--- src/rtl/crc_mem_writer.sv ---
// crc_mem_writer: packet writer for the CRC packet memory.
// Accepts a 32-bit word stream and writes each word into a circular buffer.
// Computes the Ethernet CRC-32, appends the FCS word after the last data word
// and pulses a packet descriptor. Packets that are aborted or too long are
// rewound out of the buffer and reported on pkt_err.
// Optional feature macro: CRC_STATS_EN adds saturating packet/error counters.
module crc_mem_writer #(
    parameter int DWIDTH        = 32,
    parameter int AWIDTH        = 10,
    parameter int MAX_PKT_WORDS = 512
) (
    input  logic              clk,
    input  logic              rst,
    input  logic              in_valid,
    output logic              in_ready,
    input  logic [DWIDTH-1:0] in_data,
    input  logic              in_sop,
    input  logic              in_eop,
    input  logic [1:0]        in_bytes,
    input  logic [AWIDTH-1:0] free_ptr,
    output logic [AWIDTH-1:0] f0_waddr,
    output logic [DWIDTH-1:0] f0_wdata,
    output logic              f0_write,
    output logic              pkt_done,
    output logic [AWIDTH-1:0] pkt_base,
    output logic [AWIDTH-1:0] pkt_words,
    output logic [1:0]        pkt_last_bytes,
    output logic [31:0]       pkt_fcs,
    output logic              pkt_err
`ifdef CRC_STATS_EN
    ,
    output logic [15:0]       stat_pkts,
    output logic [15:0]       stat_errs
`endif
);

    localparam int          CWIDTH   = $clog2(MAX_PKT_WORDS + 1);
    localparam logic [31:0] CRC_INIT = 32'hFFFF_FFFF;
    localparam logic [31:0] CRC_POLY = 32'hEDB8_8320;

    typedef enum logic [1:0] {
        IDLE = 2'd0,
        DATA = 2'd1,
        FCS  = 2'd2
    } state_t;

    // Reflected CRC-32 over the first nbytes bytes of a word, byte0 first, LSB first.
    function automatic logic [31:0] crc_word(input logic [31:0] crc_in,
                                             input logic [31:0] data,
                                             input logic [2:0]  nbytes);
        logic [31:0] c;
        c = crc_in;
        for (int k = 0; k < 4; k++) begin
            if (k < int'(nbytes)) begin
                c = c ^ {24'd0, data[8*k +: 8]};
                for (int b = 0; b < 8; b++) begin
                    c = c[0] ? ((c >> 1) ^ CRC_POLY) : (c >> 1);
                end
            end
        end
        return c;
    endfunction

    state_t              state_q, state_d;
    logic [AWIDTH-1:0]   wptr_q, wptr_d;
    logic [AWIDTH-1:0]   base_q, base_d;
    logic [31:0]         crc_q, crc_d;
    logic [CWIDTH-1:0]   cnt_q, cnt_d;
    logic [1:0]          lb_q, lb_d;

    logic                f0_write_q, f0_write_d;
    logic [AWIDTH-1:0]   f0_waddr_q, f0_waddr_d;
    logic [DWIDTH-1:0]   f0_wdata_q, f0_wdata_d;
    logic                pkt_done_q, pkt_done_d;
    logic [AWIDTH-1:0]   pkt_base_q, pkt_base_d;
    logic [AWIDTH-1:0]   pkt_words_q, pkt_words_d;
    logic [1:0]          pkt_last_bytes_q, pkt_last_bytes_d;
    logic [31:0]         pkt_fcs_q, pkt_fcs_d;
    logic                pkt_err_q, pkt_err_d;

    logic [AWIDTH-1:0]   free;
    logic                ready;
    logic                accept;
    logic [2:0]          word_bytes;
    logic [AWIDTH-1:0]   start_addr;

    // Free space always keeps one slot back for the FCS word; no input during FCS.
    always_comb begin
        free  = free_ptr - wptr_q - AWIDTH'(1);
        ready = (state_q != FCS) && (free >= AWIDTH'(2));
    end

    assign in_ready = ready;

    // Next-state, write-port and descriptor logic.
    always_comb begin
        // NOTE: every signal written here gets a default first, so no path can infer a latch.
        state_d          = state_q;
        wptr_d           = wptr_q;
        base_d           = base_q;
        crc_d            = crc_q;
        cnt_d            = cnt_q;
        lb_d             = lb_q;
        f0_write_d       = 1'b0;
        f0_waddr_d       = f0_waddr_q;
        f0_wdata_d       = f0_wdata_q;
        pkt_done_d       = 1'b0;
        pkt_base_d       = pkt_base_q;
        pkt_words_d      = pkt_words_q;
        pkt_last_bytes_d = pkt_last_bytes_q;
        pkt_fcs_d        = pkt_fcs_q;
        pkt_err_d        = 1'b0;

        accept     = in_valid && ready;
        word_bytes = (in_eop && (in_bytes != 2'd0)) ? {1'b0, in_bytes} : 3'd4;
        // A sop inside a packet restarts at the abandoned packet's base.
        start_addr = (state_q == DATA) ? base_q : wptr_q;

        case (state_q)
            IDLE, DATA: begin
                if (accept) begin
                    if (in_sop) begin
                        pkt_err_d  = (state_q == DATA);
                        base_d     = start_addr;
                        f0_write_d = 1'b1;
                        f0_waddr_d = start_addr;
                        f0_wdata_d = in_data;
                        wptr_d     = start_addr + AWIDTH'(1);
                        crc_d      = crc_word(CRC_INIT, in_data, word_bytes);
                        cnt_d      = CWIDTH'(1);
                        lb_d       = in_bytes;
                        state_d    = in_eop ? FCS : DATA;
                    end else if (state_q == DATA) begin
                        if (cnt_q == CWIDTH'(MAX_PKT_WORDS)) begin
                            // Oversized packet: drop this word and rewind the whole packet.
                            pkt_err_d = 1'b1;
                            wptr_d    = base_q;
                            crc_d     = CRC_INIT;
                            cnt_d     = '0;
                            state_d   = IDLE;
                        end else begin
                            f0_write_d = 1'b1;
                            f0_waddr_d = wptr_q;
                            f0_wdata_d = in_data;
                            wptr_d     = wptr_q + AWIDTH'(1);
                            crc_d      = crc_word(crc_q, in_data, word_bytes);
                            cnt_d      = cnt_q + CWIDTH'(1);
                            lb_d       = in_bytes;
                            if (in_eop) begin
                                state_d = FCS;
                            end
                        end
                    end
                    // A word without sop in IDLE is silently dropped.
                end
            end

            FCS: begin
                f0_write_d       = 1'b1;
                f0_waddr_d       = wptr_q;
                f0_wdata_d       = ~crc_q;
                wptr_d           = wptr_q + AWIDTH'(1);
                pkt_done_d       = 1'b1;
                pkt_base_d       = base_q;
                pkt_words_d      = AWIDTH'(cnt_q);
                pkt_last_bytes_d = lb_q;
                pkt_fcs_d        = ~crc_q;
                crc_d            = CRC_INIT;
                cnt_d            = '0;
                state_d          = IDLE;
            end

            default: begin
                state_d = IDLE;
            end
        endcase
    end

    // State and output registers with synchronous reset.
    always_ff @(posedge clk) begin
        // NOTE: sequential state uses non-blocking assignments so every flop samples pre-edge values.
        if (rst) begin
            state_q          <= IDLE;
            wptr_q           <= '0;
            base_q           <= '0;
            crc_q            <= CRC_INIT;
            cnt_q            <= '0;
            lb_q             <= '0;
            f0_write_q       <= 1'b0;
            f0_waddr_q       <= '0;
            f0_wdata_q       <= '0;
            pkt_done_q       <= 1'b0;
            pkt_base_q       <= '0;
            pkt_words_q      <= '0;
            pkt_last_bytes_q <= '0;
            pkt_fcs_q        <= '0;
            pkt_err_q        <= 1'b0;
        end else begin
            state_q          <= state_d;
            wptr_q           <= wptr_d;
            base_q           <= base_d;
            crc_q            <= crc_d;
            cnt_q            <= cnt_d;
            lb_q             <= lb_d;
            f0_write_q       <= f0_write_d;
            f0_waddr_q       <= f0_waddr_d;
            f0_wdata_q       <= f0_wdata_d;
            pkt_done_q       <= pkt_done_d;
            pkt_base_q       <= pkt_base_d;
            pkt_words_q      <= pkt_words_d;
            pkt_last_bytes_q <= pkt_last_bytes_d;
            pkt_fcs_q        <= pkt_fcs_d;
            pkt_err_q        <= pkt_err_d;
        end
    end

    assign f0_write       = f0_write_q;
    assign f0_waddr       = f0_waddr_q;
    assign f0_wdata       = f0_wdata_q;
    assign pkt_done       = pkt_done_q;
    assign pkt_base       = pkt_base_q;
    assign pkt_words      = pkt_words_q;
    assign pkt_last_bytes = pkt_last_bytes_q;
    assign pkt_fcs        = pkt_fcs_q;
    assign pkt_err        = pkt_err_q;

`ifdef CRC_STATS_EN
    logic [15:0] stat_pkts_q, stat_pkts_d;
    logic [15:0] stat_errs_q, stat_errs_d;

    // Saturating counters, stepped together with the pulses they count.
    always_comb begin
        stat_pkts_d = stat_pkts_q;
        stat_errs_d = stat_errs_q;
        if (pkt_done_d && (stat_pkts_q != 16'hFFFF)) begin
            stat_pkts_d = stat_pkts_q + 16'd1;
        end
        if (pkt_err_d && (stat_errs_q != 16'hFFFF)) begin
            stat_errs_d = stat_errs_q + 16'd1;
        end
    end

    // Counter registers.
    always_ff @(posedge clk) begin
        if (rst) begin
            stat_pkts_q <= '0;
            stat_errs_q <= '0;
        end else begin
            stat_pkts_q <= stat_pkts_d;
            stat_errs_q <= stat_errs_d;
        end
    end

    assign stat_pkts = stat_pkts_q;
    assign stat_errs = stat_errs_q;
`endif

endmodule
--- config.mk ---
export PLATFORM = ihp-sg13g2
export DESIGN_NAME = crc_mem_writer
export DESIGN_NICKNAME = d
export VERILOG_FILES = /design/src/rtl/crc_mem_writer.sv
export SDC_FILE = /design/constraint.sdc
export NUM_CORES = 1
export LEC_CHECK = 0
export ABC_AREA = 1
export BUFFER_PORTS_ARGS = -buffer_cell sg13g2_buf_2
export CORE_MARGIN = 22
export CORE_UTILIZATION = 45
export DETAILED_ROUTE_END_ITERATION = 16
export MAX_ROUTING_LAYER = Metal4
export PLACE_DENSITY = 0.64
export SETUP_SLACK_MARGIN = 0.05
export SYNTH_ARGS = -nofsm -noshare
export SYNTH_HDL_FRONTEND = slang
export SYNTH_SLANG_ARGS = --single-unit
--- constraint.sdc ---
create_clock -name clk -period 3.9 [get_ports clk]
set_clock_uncertainty 0.2 [all_clocks]
set_input_delay 0.585 -clock clk [delete_from_list [all_inputs] [get_ports clk]]
set_output_delay 0.585 -clock clk [all_outputs]
set_load 0.005 [all_outputs]
# Word-level counts from Yosys, hierarchy flattened
# Index checks and enable logic that the tools add are counted.
word_totals:
  reg_bits: 165
  output_inout_bits: 100
  elab_cells: 264
op_classes:
  add_sub_neg: 5
  n_lt_le_gt_ge: 5
  n_eq_ne: 8
  mux: 140
  bitwise_logic: 75
  n_reduce_logical: 16
op_table:
  columns: ["cell", "count"]
  rows:
  - ["2-to-1 mux 32 bit", 104]
  - ["inverter 13 -> 14 bit", 64]
  - ["XOR 32 x 8 -> 32 bit", 7]
  - ["2-to-1 mux 10 bit", 13]
  - ["one-hot mux 32 bit (2 select lines)", 2]
  - ["one-hot mux 10 bit (2 select lines)", 3]
  - ["inverter 32 bit", 1]
  - ["inverter 8 -> 32 bit", 1]
  - ["adder 10 x 1 -> 10 bit, second input constant", 3]
  - ["2-to-1 mux 2 bit", 8]
  - ["== test 10 bit, second input constant", 1]
  - ["greater-or-equal comparator 10 x 2 -> 1 bit, second input constant", 1]
  - ["subtractor 10 x 1 -> 10 bit, second input constant", 1]
  - ["subtractor 10 bit", 1]
  - ["AND reduction 3 bit", 3]
  - ["2-to-1 mux 1 bit", 8]
  - ["AND reduction 4 bit", 2]
  - ["< comparator 1 x 3 -> 1 bit, first input constant", 2]
  - ["< comparator 2 x 3 -> 1 bit, first input constant", 2]
  - ["inequality test 2 bit, second input constant", 3]
  - ["inequality test 3 bit, second input constant", 2]
  - ["nonzero test 2 bit", 3]
  - ["OR reduction 2 bit", 2]
  - ["logical AND 1 bit", 3]
  - ["other kinds (8)", 9]

# Logic depth before layout (Yosys ltp)
# Gate-level depths: netlist of the first run.
logic_depth:
  ltp_word: 92
  ltp_mapped: 40
  ltp_nobuf: 37

# Worst setup path after synthesis of the first run
# No wires, ideal clock.
synth_timing:
  kind: "in2reg"
  start: "input in_data[1]"
  end: "register crc_q[19]"
  setup_ps: 119
  t_arrival_ps: 3658
  slack_ps: -77
  cell_stages: 30
  path_cell_list: "buf_16 -> inv_8 -> nand2_2 -> nand2_2 -> buf_8 -> xnor2_1 -> xnor2_1 -> xnor2_1 -> xnor2_1 -> buf_8 -> inv_8 -> nand2_2 -> nand3_1 -> nand2_2 -> xnor2_1 -> xnor2_1 -> inv_4 -> xnor2_1 -> o21ai_1 -> xnor2_1 -> xnor2_1 -> inv_4 -> nand2_2 -> nand3_1 -> nand2_2 -> nand2_2 -> a21oi_2 -> nand2_2 -> nand2_2 -> nand2_2"
synth_between:
  elab_chain_len: 72
  word_cells_on_any_way: 167
  classes_between: "mux (101); bitwise (66)"
synth_rtl:
  columns: ["element", "line_no", "rtl"]
  rows:
  - ["start: declaration", "16", "input logic [DWIDTH-1:0] in_data,"]
  - ["XOR 32 x 8 -> 32 bit", "55", "c = c ^ {24'd0, data[8*k +: 8]};"]
  - ["2-to-1 mux 32 bit (2 in series)", "57", "c = c[0] ? ((c >> 1) ^ CRC_POLY) : (c >> 1);"]
  - ["inverter 13 -> 14 bit (no line)", null, null]
  - ["2-to-1 mux 32 bit", "57", null]
  - ["inverter 13 -> 14 bit (no line) / 2-to-1 mux 32 bit (equally long branches)", null, null]
  - ["2-to-1 mux 32 bit / inverter 13 -> 14 bit (equally long branches)", null, null]
  - ["2-to-1 mux 32 bit", "57", null]
  - ["2-to-1 mux 32 bit / inverter 13 -> 14 bit (equally long branches)", null, null]
  - ["[... 55 more ...]", null, null]
  - ["inverter 13 -> 14 bit (no line)", null, null]
  - ["2-to-1 mux 32 bit", "57", null]
  - ["2-to-1 mux 32 bit", "54", "if (k < int'(nbytes)) begin"]
  - ["2-to-1 mux 32 bit", "134", "if (cnt_q == CWIDTH'(MAX_PKT_WORDS)) begin"]
  - ["2-to-1 mux 32 bit", "133", "end else if (state_q == DATA) begin"]
  - ["2-to-1 mux 32 bit *", "122", "if (in_sop) begin"]
  - ["2-to-1 mux 32 bit *", "121", "if (accept) begin"]
  - ["one-hot mux 32 bit (2 select lines) *", "119", "case (state_q)"]
  - ["end signal: assignment", "202", "crc_q <= crc_d;"]
  - ["end: declaration", "67", "logic [31:0] crc_q, crc_d;"]
# Every way passes the cells marked *; elsewhere a longest branch is shown, timed or not. The select of a mux whose other input is x is not followed.
# A chain may end at the register's enable or synchronous reset.

# Final worst setup path of the first run
layout_timing:
  start: "input in_data[4]"
  end: "register crc_q[22]"
layout_between:
  elab_chain_len: 69
  word_cells_on_any_way: 155
  classes_between: "mux (101); bitwise (54)"
layout_rtl:
  columns: ["element", "line_no"]
  rows:
  - ["XOR 32 x 8 -> 32 bit", "55"]
  - ["2-to-1 mux 32 bit (5 in series)", "57"]
  - ["inverter 13 -> 14 bit (no line)", null]
  - ["2-to-1 mux 32 bit", "57"]
  - ["inverter 13 -> 14 bit (no line) / 2-to-1 mux 32 bit (equally long branches)", null]
  - ["2-to-1 mux 32 bit / inverter 13 -> 14 bit (equally long branches)", null]
  - ["2-to-1 mux 32 bit", "57"]
  - ["2-to-1 mux 32 bit", "54"]
  - ["[... 48 more ...]", null]
  - ["inverter 13 -> 14 bit (no line)", null]
  - ["2-to-1 mux 32 bit (2 in series)", "57"]
  - ["2-to-1 mux 32 bit", "54"]
  - ["2-to-1 mux 32 bit", "134"]
  - ["2-to-1 mux 32 bit", "133"]
  - ["2-to-1 mux 32 bit *", "122"]
  - ["2-to-1 mux 32 bit *", "121"]
  - ["one-hot mux 32 bit (2 select lines) *", "119"]
# Marks and branches as above.

==> results of run 1 <==
## routing by layer
metal | global-route usage (%) | vias up | part of all wire [%] | routed length (um)
Metal5 | - | - | 0 | 0
Metal4 | 1.81 | 0 | 9.9 | 9340
Metal3 | 20.5 | 973 | 44 | 41500
Metal2 | 30.3 | 8864 | 46 | 43300
Metal1 | - | 9703 | - | -
## worst register-to-register path: cells and delay by family, from the launching register on
family,cells,stage delay [ps]
XOR/XNOR,7,1120
flip-flops,1,290
AND/OR/NAND/NOR,14,1080
AO/OA/AOI/OAI,2,140
buffers and inverters,7,720
## final cells by class
type / instances / area [sq um] / area share, %
Timing Repair Buffer: 793 / 6480 / 17.1
Sequential cell: 165 / 8080 / 21.3
Clock buffer: 49 / 1500 / 3.97
Clock inverter: 5 / 27.2 / 0.0718
Multi-Input combinational cell: 1919 / 19200 / 50.6
Tie cell: 165 / 1200 / 3.16
Inverter: 254 / 1450 / 3.82
## synthesized netlist by cell type (all sizes together)
master / count / area (sq um)
nand2: 479 / 3560
xnor2: 365 / 5300
a21oi: 272 / 2480
o21ai: 271 / 2460
inv: 254 / 1440
buf: 179 / 1800
dfrbpq: 165 / 8080
nand3: 161 / 1460
nor2: 128 / 929
xor2: 68 / 987
nand2b: 67 / 608
a22oi: 32 / 347
a21o: 21 / 267
and2: 14 / 127
nor3: 11 / 99.8
a221oi: 7 / 102
nor2b: 5 / 45.4
or2: 5 / 45.4
nand3b: 4 / 50.8
nor4: 3 / 32.7
mux2: 2 / 36.3
nand4: 2 / 21.8
and3: 1 / 12.7
and4: 1 / 14.5
dlygate4sd2: 1 / 14.5
tiehi: 1 / 7.26
## registers in the layout, indices dropped and copies added, names as in the netlist, 2 cells and up
signal	count
f0_waddr	10
f0_wdata	32
base_q	10
wptr_q	10
lb_q	2
crc_q	32
pkt_fcs	32
cnt_q	10
pkt_words	10
pkt_last_bytes	2
state_q	2
pkt_base	10
## what timing repair did
action                     CTS  global route
setup buffers                4            63
pin swaps                    4            78
setup endpoints to repair    2            39
resized for setup            1            77
## through the flow
stage	area [sq um]	hold WS (ps)	std cells	setup slack, ps
after floorplan	31500	69.6	2683	-70.3
after global placement	35500	79.8	3229	-250
after detailed placement	35500	82.3	3229	-345
after CTS	37100	49.5	3287	67.8
after global routing	37900	89.7	3350	-30.4
final	37900	85.8	3350	155
## how the worst max path moves through the flow
stage | depth (start not counted) | startpoint | slack (ps) | end
global placement | 33 | in_data[0] | -250 | crc_q[27]$_SDFFE_PP1P_
CTS | 35 | in_data[0] | 70 | crc_q[18]$_SDFFE_PP1P_
detailed placement | 31 | in_data[0] | -350 | crc_q[27]$_SDFFE_PP1P_
finish | 32 | in_data[4] | 160 | crc_q[22]$_SDFFE_PP1P_
floorplan | 30 | in_data[1] | -70 | crc_q[19]$_SDFFE_PP1P_
global route | 33 | in_data[4] | -30 | crc_q[22]$_SDFFE_PP1P_
## cell families (layout without fill, tap and decap cells)
family,count (synthesis),after routing,synth area share [%]
multiplexers,2,2,0.120
AO/OA/AOI/OAI,603,603,18.6
XOR/XNOR,433,433,20.7
other,1,165,0.0239
flip-flops,165,165,26.7
buffers and inverters,434,1101,10.7
AND/OR/NAND/NOR,881,881,23.1
==> summary.md, run 1 <==
| Metric | Value |
|---|---|
| Total CTS buffers | `49` |
| Hold_sp | `f0_wdata[1]$_SDFFE_PP0P_` |
| Reg-to-reg startpoint | `crc_q[4]$_SDFFE_PP1P_` |
| Die width | `304 um` |
| Status | `complete, but fails checks` |
| Overall Global Routing Usage | `17.8%` |
| Core Area | `~67,000 sq um` |
| Hold Fails Final Rpt | `0` |
| Worst Hold End | `f0_wdata[1]$_SDFFE_PP0P_` |
| Share of layout cells above drive strength 1 | `11.1%` |
| Num rows | `68` |
| Worst skew pair latency | `380 ps` |
| Hpwl dp | `about 80 mm` |
| DRT Wirelength | `94.0 mm` |
| Yosys warns | `1` |
| Commonest cells after routing, fill and taps aside | `554 x buf_1, 414 x nand2_1, 365 x xnor2_1` |
| Final #Nets | `3,396` |
| Iter 0 DRT Violations | `1,478` |
| Antenna Nets Post-Route | `0` |
| First-pass GRT wire length | `about 140 mm` |
| Hold-fix buffers, CTS | `0` |
| R2R Setup Slk | `roughly 210 ps` |
| F_max | `0.267 GHz` |
| Vias per inst | `5.83` |
| Worst slew margin | `74.6%` |
| Max-Cap Viols | `0` |
| Max-fanout violation count | `1` |
| Synth Instances | `~2.5k` |
| CP bufs+invs | `9` |
| Drt wl/cell | `approximately 28 um` |
| Slew Viols, Final | `0` |
| Hold Path Class | `flop to flop` |
| Commonest non-fill, non-tap cell in the layout | `buf_1` |
| Pin count of the biggest net entering global routing | `17` |
| Sequential area share after synthesis | `26.7%` |
| Finish-stage setup viols | `0` |
| Die Ht | `between 300 and 400 um` |
| Vias in the first global route | `18.6k` |
| # Taps | `0` |
| GPL Wtd Cong | `0.730` |
| Drt drc | `0` |
| RSZ-0062 raised after global routing | `yes` |
| Initial Util | `a little under half` |
| Drt pass-1 iters | `5` |
| CTS root buffer | `buf_8` |
| Synth Register Bits | `between 150 and 200` |
| CP arrival | `3790 ps` |
| Failing checks | `max-fanout violations` |
| Diode count | `0` |
| Crit end category | `flop` |
| Number of clock sinks | `165` |
| Ports | `between 100 and 150` |
| Reg2reg end | `crc_q[22]$_SDFFE_PP1P_` |
| Crit path top cell by count | `xnor2_1` |
| Fillcell total | `about 4.0k` |
| Data required time at the worst endpoint | `3950 ps` |
| Final setup TNS | `0 ps` |
| Netlist cell types | `35` |
| Initial antenna violation count | `0` |
| Fin crit share | `96.0%` |
| Tmin final | `around 3700 ps` |
| Mapped cell area | `30,300 sq um` |
| Maximum fanout along the worst path | `6` |
| Worst-path clk slew | `about 30 ps` |
| Tightest Pin Transition | `637 ps` |
| R2R depth | `30` |
| Global route overflow | `0` |
| Average cell area after synthesis | `12.0 sq um` |
| Longest Clk Path Bufs | `3` |
| Crit path max-delay family | `simple AND/OR/NAND/NOR gates` |
| Worst path slowest cell | `xnor2_1` |
| Hold path depth | `2` |
| Vias | `19.5k` |
| Worst Setup Path Type | `input pin to flop` |
| Area growth syn-to-layout | `25.0%` |
| TritonCTS clock tree | `done` |
| PortBufs | `148` |
| CTS H-tree lvls | `5` |
| Final core area utilization | `between 50% and 60%` |
| Worst Setup Start Kind | `input pin` |
| Die area | `about 90,000 sq um` |
| CP peak stage delay | `210 ps` |
Power of run 1 is left out: the tool's default activity adds up to more than one toggle a clock period on the data nets, which glitch-free logic cannot reach.
==> run 2: changes to the inputs <==
- clock period: 3.9 -> 3.25 ns (I/O delays scaled with it)
==> run 2 against run 1 <==
Against the previous run:
- non-clock buffer count is 374 higher
- clock-buffer cell count stayed put
- critical path type unchanged
- core utilization up 5.5 points
- global-route usage increased by 1.3 points
- setup slack worse by 570 ps
- register-to-register slack lost 610 ps
- sequential share of layout area fell by 1.9 points
- die area is the same
- via count up 9.6%
- wire length grew 7.1%
- critical path depth down 3
- the flow finishes with violations (max-fanout violations, negative setup slack)
- cell area rose by 9.7%
==> summary.md, run 2 (synthesis gave the netlist of run 1 again) <==
| Metric | Value |
|---|---|
| Tightest Pin Transition | `378 ps (was 637 ps)` |
| Worst path slowest cell | `a221oi_1 (was xnor2_1)` |
| Maximum fanout along the worst path | `4 (was 6)` |
| Initial antenna violation count | `0 (unchanged)` |
| Total CTS buffers | `49 (unchanged)` |
| Final core area utilization | `62.4% (was 56.9%)` |
| R2R Setup Slk | `-400 ps (was 210 ps)` |
| Worst slew margin | `84.9% (was 74.6%)` |
| Die width | `304 um (unchanged)` |
| Iter 0 DRT Violations | `1,718 (was 1,478)` |
| CTS root buffer | `buf_8 (unchanged)` |
| Tmin final | `around 3700 ps` |
| Drt drc | `0 (unchanged)` |
| Hold Fails Final Rpt | `0 (unchanged)` |
| Die area | `92,200 sq um (unchanged)` |
| R2R depth | `28 (was 30)` |
| Hold Path Class | `input pin to flop (was flop to flop)` |
| Vias per inst | `5.75 (was 5.83)` |
| Number of clock sinks | `165 (unchanged)` |
| Cells after DPL | `3,394 (was 3,229)` |
| CTS H-tree lvls | `5 (unchanged)` |
| Num rows | `68 (unchanged)` |
| Ports | `149 (unchanged)` |
| DRT Wirelength | `101 mm (was 94.0 mm)` |
| Failing checks | `max-fanout violations, negative setup slack (was max-fanout violations)` |
| Final Non-Filler Cells | `3,724 (was 3,350)` |
| Share of layout cells above drive strength 1 | `15.1% (was 11.1%)` |
| GPL Wtd Cong | `0.734 (was 0.730)` |
| Worst Setup Path Type | `input pin to flop (unchanged)` |
| Data required time at the worst endpoint | `3320 ps (was 3950 ps)` |
| F_max | `about 0.27 GHz` |
| Pin count of the biggest net entering global routing | `17 (unchanged)` |
| Initial Util | `45.5% (unchanged)` |
| Reg-to-reg startpoint | `crc_q[3]$_SDFFE_PP1P_ (was crc_q[4]$_SDFFE_PP1P_)` |
| Area growth syn-to-layout | `37.1% (was 25.0%)` |
| Core Area | `66,600 sq um (unchanged)` |
| Slew Viols, Final | `0 (unchanged)` |
| Commonest non-fill, non-tap cell in the layout | `buf_1 (unchanged)` |
| Die Ht | `304 um (unchanged)` |
| CP arrival | `3730 ps (was 3790 ps)` |
| Worst Hold End | `pkt_fcs[16]$_SDFFE_PP0P_ (was f0_wdata[1]$_SDFFE_PP0P_)` |
| First-pass GRT wire length | `147 mm (was 136 mm)` |
| Worst setup margin | `-415 ps (was 155 ps)` |
| Hpwl dp | `81.9 mm (was 79.9 mm)` |
| RSZ-0062 raised after global routing | `yes (unchanged)` |
| PortBufs | `148 (unchanged)` |
| # Taps | `0 (unchanged)` |
| Drt wl/cell | `27.0 um (was 28.1 um)` |
| Vias | `21.4k (was 19.5k)` |
| Hold_sp | `rst (was f0_wdata[1]$_SDFFE_PP0P_)` |
| Hold path depth | `2 (unchanged)` |
| TritonCTS clock tree | `done (unchanged)` |
| Longest Clk Path Bufs | `3 (unchanged)` |
| Worst skew pair latency | `380 ps (about the same)` |
| Crit end category | `flop (unchanged)` |
| Final #Nets | `3,770 (was 3,396)` |
| Antenna Nets Post-Route | `0 (unchanged)` |
| Global route overflow | `0 (unchanged)` |
| Worst Setup Start Kind | `input pin (unchanged)` |
| Status | `complete, but fails checks (unchanged)` |
| CP peak stage delay | `260 ps (was 210 ps)` |
| Fin crit share | `113%` |
| Worst-path clk slew | `30 ps (about the same)` |
| Finish-stage setup viols | `32 (was 0)` |
| Hold-fix buffers, CTS | `0 (unchanged)` |
| WHS | `62.3 ps (was 85.8 ps)` |
| Max-Cap Viols | `0 (unchanged)` |
| Overall Global Routing Usage | `19.1% (was 17.8%)` |
| Diode count | `0 (unchanged)` |
| Reg2reg end | `crc_q[29]$_SDFFE_PP1P_ (was crc_q[22]$_SDFFE_PP1P_)` |
| Max-fanout violation count | `1 (unchanged)` |
| Commonest cells after routing, fill and taps aside | `856 x buf_1, 365 x xnor2_1, 336 x nand2_1 (was 554 x buf_1, 414 x nand2_1, 365 x xnor2_1)` |
| Vias in the first global route | `20.4k (was 18.6k)` |
| Drt pass-1 iters | `6 (was 5)` |
## run 2: changes by cell type in the layout (fill, tap and decap cells not counted), moves of 7 or more
cell / before / now
buf_1: 554 / 856
buf_8: 48 / 70
a21oi_1: 267 / 250
buf_4: 14 / 21
nand2_2: 65 / 143
inv_1: 248 / 238
nand2_1: 414 / 336
a21oi_2: 5 / 22
inv_2: 3 / 10
dfrbpq_1: 165 / 158
dfrbpq_2: 0 / 7
buf_2: 210 / 252
## run 2: per-stage QoR
stage / setup WS (ps) / setup TNS, ps / instance area, sq um
final: -415 / -9220 / 41600
after global routing: -664 / -16260 / 41600
after CTS: -183 / -2190 / 40800
after detailed placement: -1020 / -28660 / 36800
after global placement: -913 / -20910 / 36800
after floorplan: -617 / -9340 / 31700
## run 2: worst max-delay path: cells and delay by family
family                 cells  cell delay (ps)
AO/OA/AOI/OAI              3              420
XOR/XNOR                   6              950
buffers and inverters     11             1040
AND/OR/NAND/NOR            9              810
## run 2: cell type report
type | instances | area [sq um]
tie cells | 165 | 1200
clock inverters | 5 | 27.2
multi-input cells | 1919 | 19600
inverters | 254 | 1480
repair buffers | 1167 | 9720
clock buffers | 49 | 1500
fillers | 3719 | 25000
flip-flops and latches | 165 | 8100
## run 2: repair_timing
item	in CTS	in global routing
pin swaps	167	107
resized for setup	174	91
setup buffers	238	64
gates cloned	0	0
endpoints found under the setup margin	35	98
## run 2: worst max-delay path by stage
stage                                startpoint                     end  cells past startpoint  slack [ps]
after floorplan                      in_data[1]  crc_q[19]$_SDFFE_PP1P_                     30        -620
after global placement               in_data[0]  crc_q[29]$_SDFFE_PP1P_                     35        -910
after detailed placement             in_data[0]  crc_q[22]$_SDFFE_PP1P_                     38       -1020
after CTS                 crc_q[2]$_SDFFE_PP1P_  crc_q[29]$_SDFFE_PP1P_                     31        -180
after global routing      crc_q[2]$_SDFFE_PP1P_  crc_q[19]$_SDFFE_PP1P_                     38        -660
final                                in_data[7]  crc_q[29]$_SDFFE_PP1P_                     29        -420
## run 2: metal layers
layer	global-route usage [%]	share of wire, %	wire [um]	up-vias
Metal5	-	0	0	-
Metal1	-	-	-	10457
Metal4	2.49	12	11900	0
Metal3	22.0	44	44100	1273
Metal2	32.0	44	44700	9682
Power of run 2 is left out for the same reason.
==> run 3: changes to the inputs <==
- CORE_UTILIZATION: 45 -> 25
- PLACE_DENSITY: 0.64 -> 0.4
==> run 3 against run 2 <==
Against the previous run:
- first-iteration DRC count shrank 22%
- maximum frequency shrank 1.5%
- wire length grew 16%
- the flow still finishes with violations (max-fanout violations, negative setup slack)
- clock-buffer cell count is the same
- setup slack lost 56 ps
- core utilization shrank 25 points
- highest routed layer unchanged
- flip-flop and latch count is the same
- sequential share of layout area shrank 1.3 points
- cell area grew 7.1%
- via count shrank 0.93%
- hold slack gained 23 ps
- critical endpoint is now crc_q[6]$_SDFFE_PP1P_
- die area grew 67%
==> summary.md, run 3 (synthesis gave the netlist of run 1 again) <==
| Metric | Value |
|---|---|
| Status | `complete, but fails checks (unchanged)` |
| Failing checks | `max-fanout violations, negative setup slack (unchanged)` |
| Number of clock sinks | `165 (unchanged)` |
| Maximum fanout along the worst path | `6 (was 4)` |
| TritonCTS clock tree | `done (unchanged)` |
| Worst path slowest cell | `xnor2_1 (was a221oi_1)` |
| CTS H-tree lvls | `5 (unchanged)` |
| Multi-input gate area | `19,800 sq um (was 19,600 sq um)` |
| RSZ-0062 raised after global routing | `yes (unchanged)` |
| CP peak stage delay | `170 ps (was 260 ps)` |
| Ports | `149 (unchanged)` |
| Worst-path clk slew | `20 ps (was 30 ps)` |
| Drt drc | `0 (unchanged)` |
| Vias per inst | `5.48 (was 5.75)` |
| Iter 0 DRT Violations | `1,348 (was 1,718)` |
| Worst setup margin | `-472 ps (was -415 ps)` |
| Die Ht | `392 um (was 304 um)` |
| Global route overflow | `0 (unchanged)` |
| Num rows | `91 (was 68)` |
| CP arrival | `3710 ps (was 3730 ps)` |
| Slew Viols, Final | `0 (unchanged)` |
| Worst slew margin | `78.3% (was 84.9%)` |
| Worst slack, placed | `-1200 ps (was -1020 ps)` |
| Crit path top cell by count | `buf_1` |
| Drt pass-1 iters | `4 (was 6)` |
| Share of layout cells above drive strength 1 | `17.8% (was 15.1%)` |
| Worst skew pair latency | `330 ps (was 380 ps)` |
| Hpwl dp | `98.4 mm (was 81.9 mm)` |
| Hold Path Class | `flop to flop (was input pin to flop)` |
| Diode count | `0 (unchanged)` |
| Pin count of the biggest net entering global routing | `17 (unchanged)` |
| Drt wl/cell | `30.2 um (was 27.0 um)` |
| Initial Util | `25.3% (was 45.5%)` |
| PortBufs | `148 (unchanged)` |
| Max-fanout violation count | `1 (unchanged)` |
| Worst Setup Path Type | `input pin to flop (unchanged)` |
| Antenna Nets Post-Route | `0 (unchanged)` |
| Tightest Pin Transition | `543 ps (was 378 ps)` |
| First-pass GRT wire length | `166 mm (was 147 mm)` |
| Vias | `21.2k (was 21.4k)` |
| F_max | `0.269 GHz (was 0.273 GHz)` |
| GPL Wtd Cong | `0.676 (was 0.734)` |
| Reg area | `8100 sq um (about the same)` |
| Hold Fails Final Rpt | `0 (unchanged)` |
| Tmin final | `3720 ps (was 3670 ps)` |
| Vias in the first global route | `21.3k (was 20.4k)` |
| Longest Clk Path Bufs | `3 (unchanged)` |
| Fillcell total | `8,136 (was 3,719)` |
| Area growth syn-to-layout | `46.9% (was 37.1%)` |
| Final core area utilization | `37.2% (was 62.4%)` |
| # Taps | `0 (unchanged)` |
| Fin crit share | `115% (was 113%)` |
| Final #Nets | `3,914 (was 3,770)` |
| Die area | `154,000 sq um (was 92,200 sq um)` |
| Initial antenna violation count | `0 (unchanged)` |
| Worst Setup Start Kind | `input pin (unchanged)` |
| Final setup TNS | `-11,440 ps (was -9220 ps)` |
| Crit end category | `flop (unchanged)` |
| Finish-stage setup viols | `32 (unchanged)` |
| CTS root buffer | `buf_16 (was buf_8)` |
| Commonest cells after routing, fill and taps aside | `924 x buf_1, 365 x xnor2_1, 316 x nand2_1 (was 856 x buf_1, 365 x xnor2_1, 336 x nand2_1)` |
| WHS | `85.4 ps (was 62.3 ps)` |
| DRT Wirelength | `117 mm (was 101 mm)` |
| Core Area | `120,000 sq um (was 66,600 sq um)` |
| Die width | `392 um (was 304 um)` |
| Max-Cap Viols | `0 (unchanged)` |
| Commonest non-fill, non-tap cell in the layout | `buf_1 (unchanged)` |
| Overall Global Routing Usage | `13.3% (was 19.1%)` |
| Total CTS buffers | `49 (unchanged)` |
| Data required time at the worst endpoint | `3240 ps (was 3320 ps)` |
-- run 3: metal layers --
layer / global-route usage [%] / part of all wire (%) / wire length, um
Metal2: 23.1 / 49 / 57500
Metal3: 15.4 / 44 / 50900
Metal4: 0.959 / 7.3 / 8560
Metal5: - / 0 / 0
-- run 3: worst paths after layout --
check	start	end	slack (ps)	cells past startpoint
max	in_data[0]	crc_q[6]$_SDFFE_PP1P_	-470	38
min	lb_q[1]$_SDFFE_PP0P_	pkt_last_bytes[1]$_SDFFE_PP0P_	90	2
max reg2reg	crc_q[0]$_SDFFE_PP1P_	crc_q[6]$_SDFFE_PP1P_	-440	38
min reg2reg	lb_q[1]$_SDFFE_PP0P_	pkt_last_bytes[1]$_SDFFE_PP0P_	90	2
-- run 3: repair_timing --
action / 4_1_cts / 5_1_grt
resized for setup: 223 / 125
hold endpoints to repair: 0 / 1
hold buffers: 0 / 1
setup buffers: 320 / 88
endpoints found under the setup margin: 50 / 97
pin swaps: 186 / 139
-- run 3: metrics by stage --
| step | cell area, sq um | std cells |
|---|---|---|
| global placement | 38000 | 3484 |
| floorplan | 31700 | 2683 |
| detailed placement | 38000 | 3484 |
| global route | 44600 | 3868 |
| finish | 44600 | 3868 |
| CTS | 43300 | 3798 |
-- run 3: final cells by class --
cell class	count	area share, %
timing repair buffer	1311	26.4
clock buffer	49	4.99
multi-input combinational	1919	44.3
sequential	165	18.2
inverter	254	3.39
tie	165	2.69
clock inverter	5	0.0611
-- run 3: worst max-delay path, delay by kind of cell --
family / cells / cell delay [ps]
simple gates: 16 / 1360
compound gates: 3 / 290
xor+xnor: 1 / 170
buf+inv: 18 / 1380
Power of run 3 is left out for the same reason.
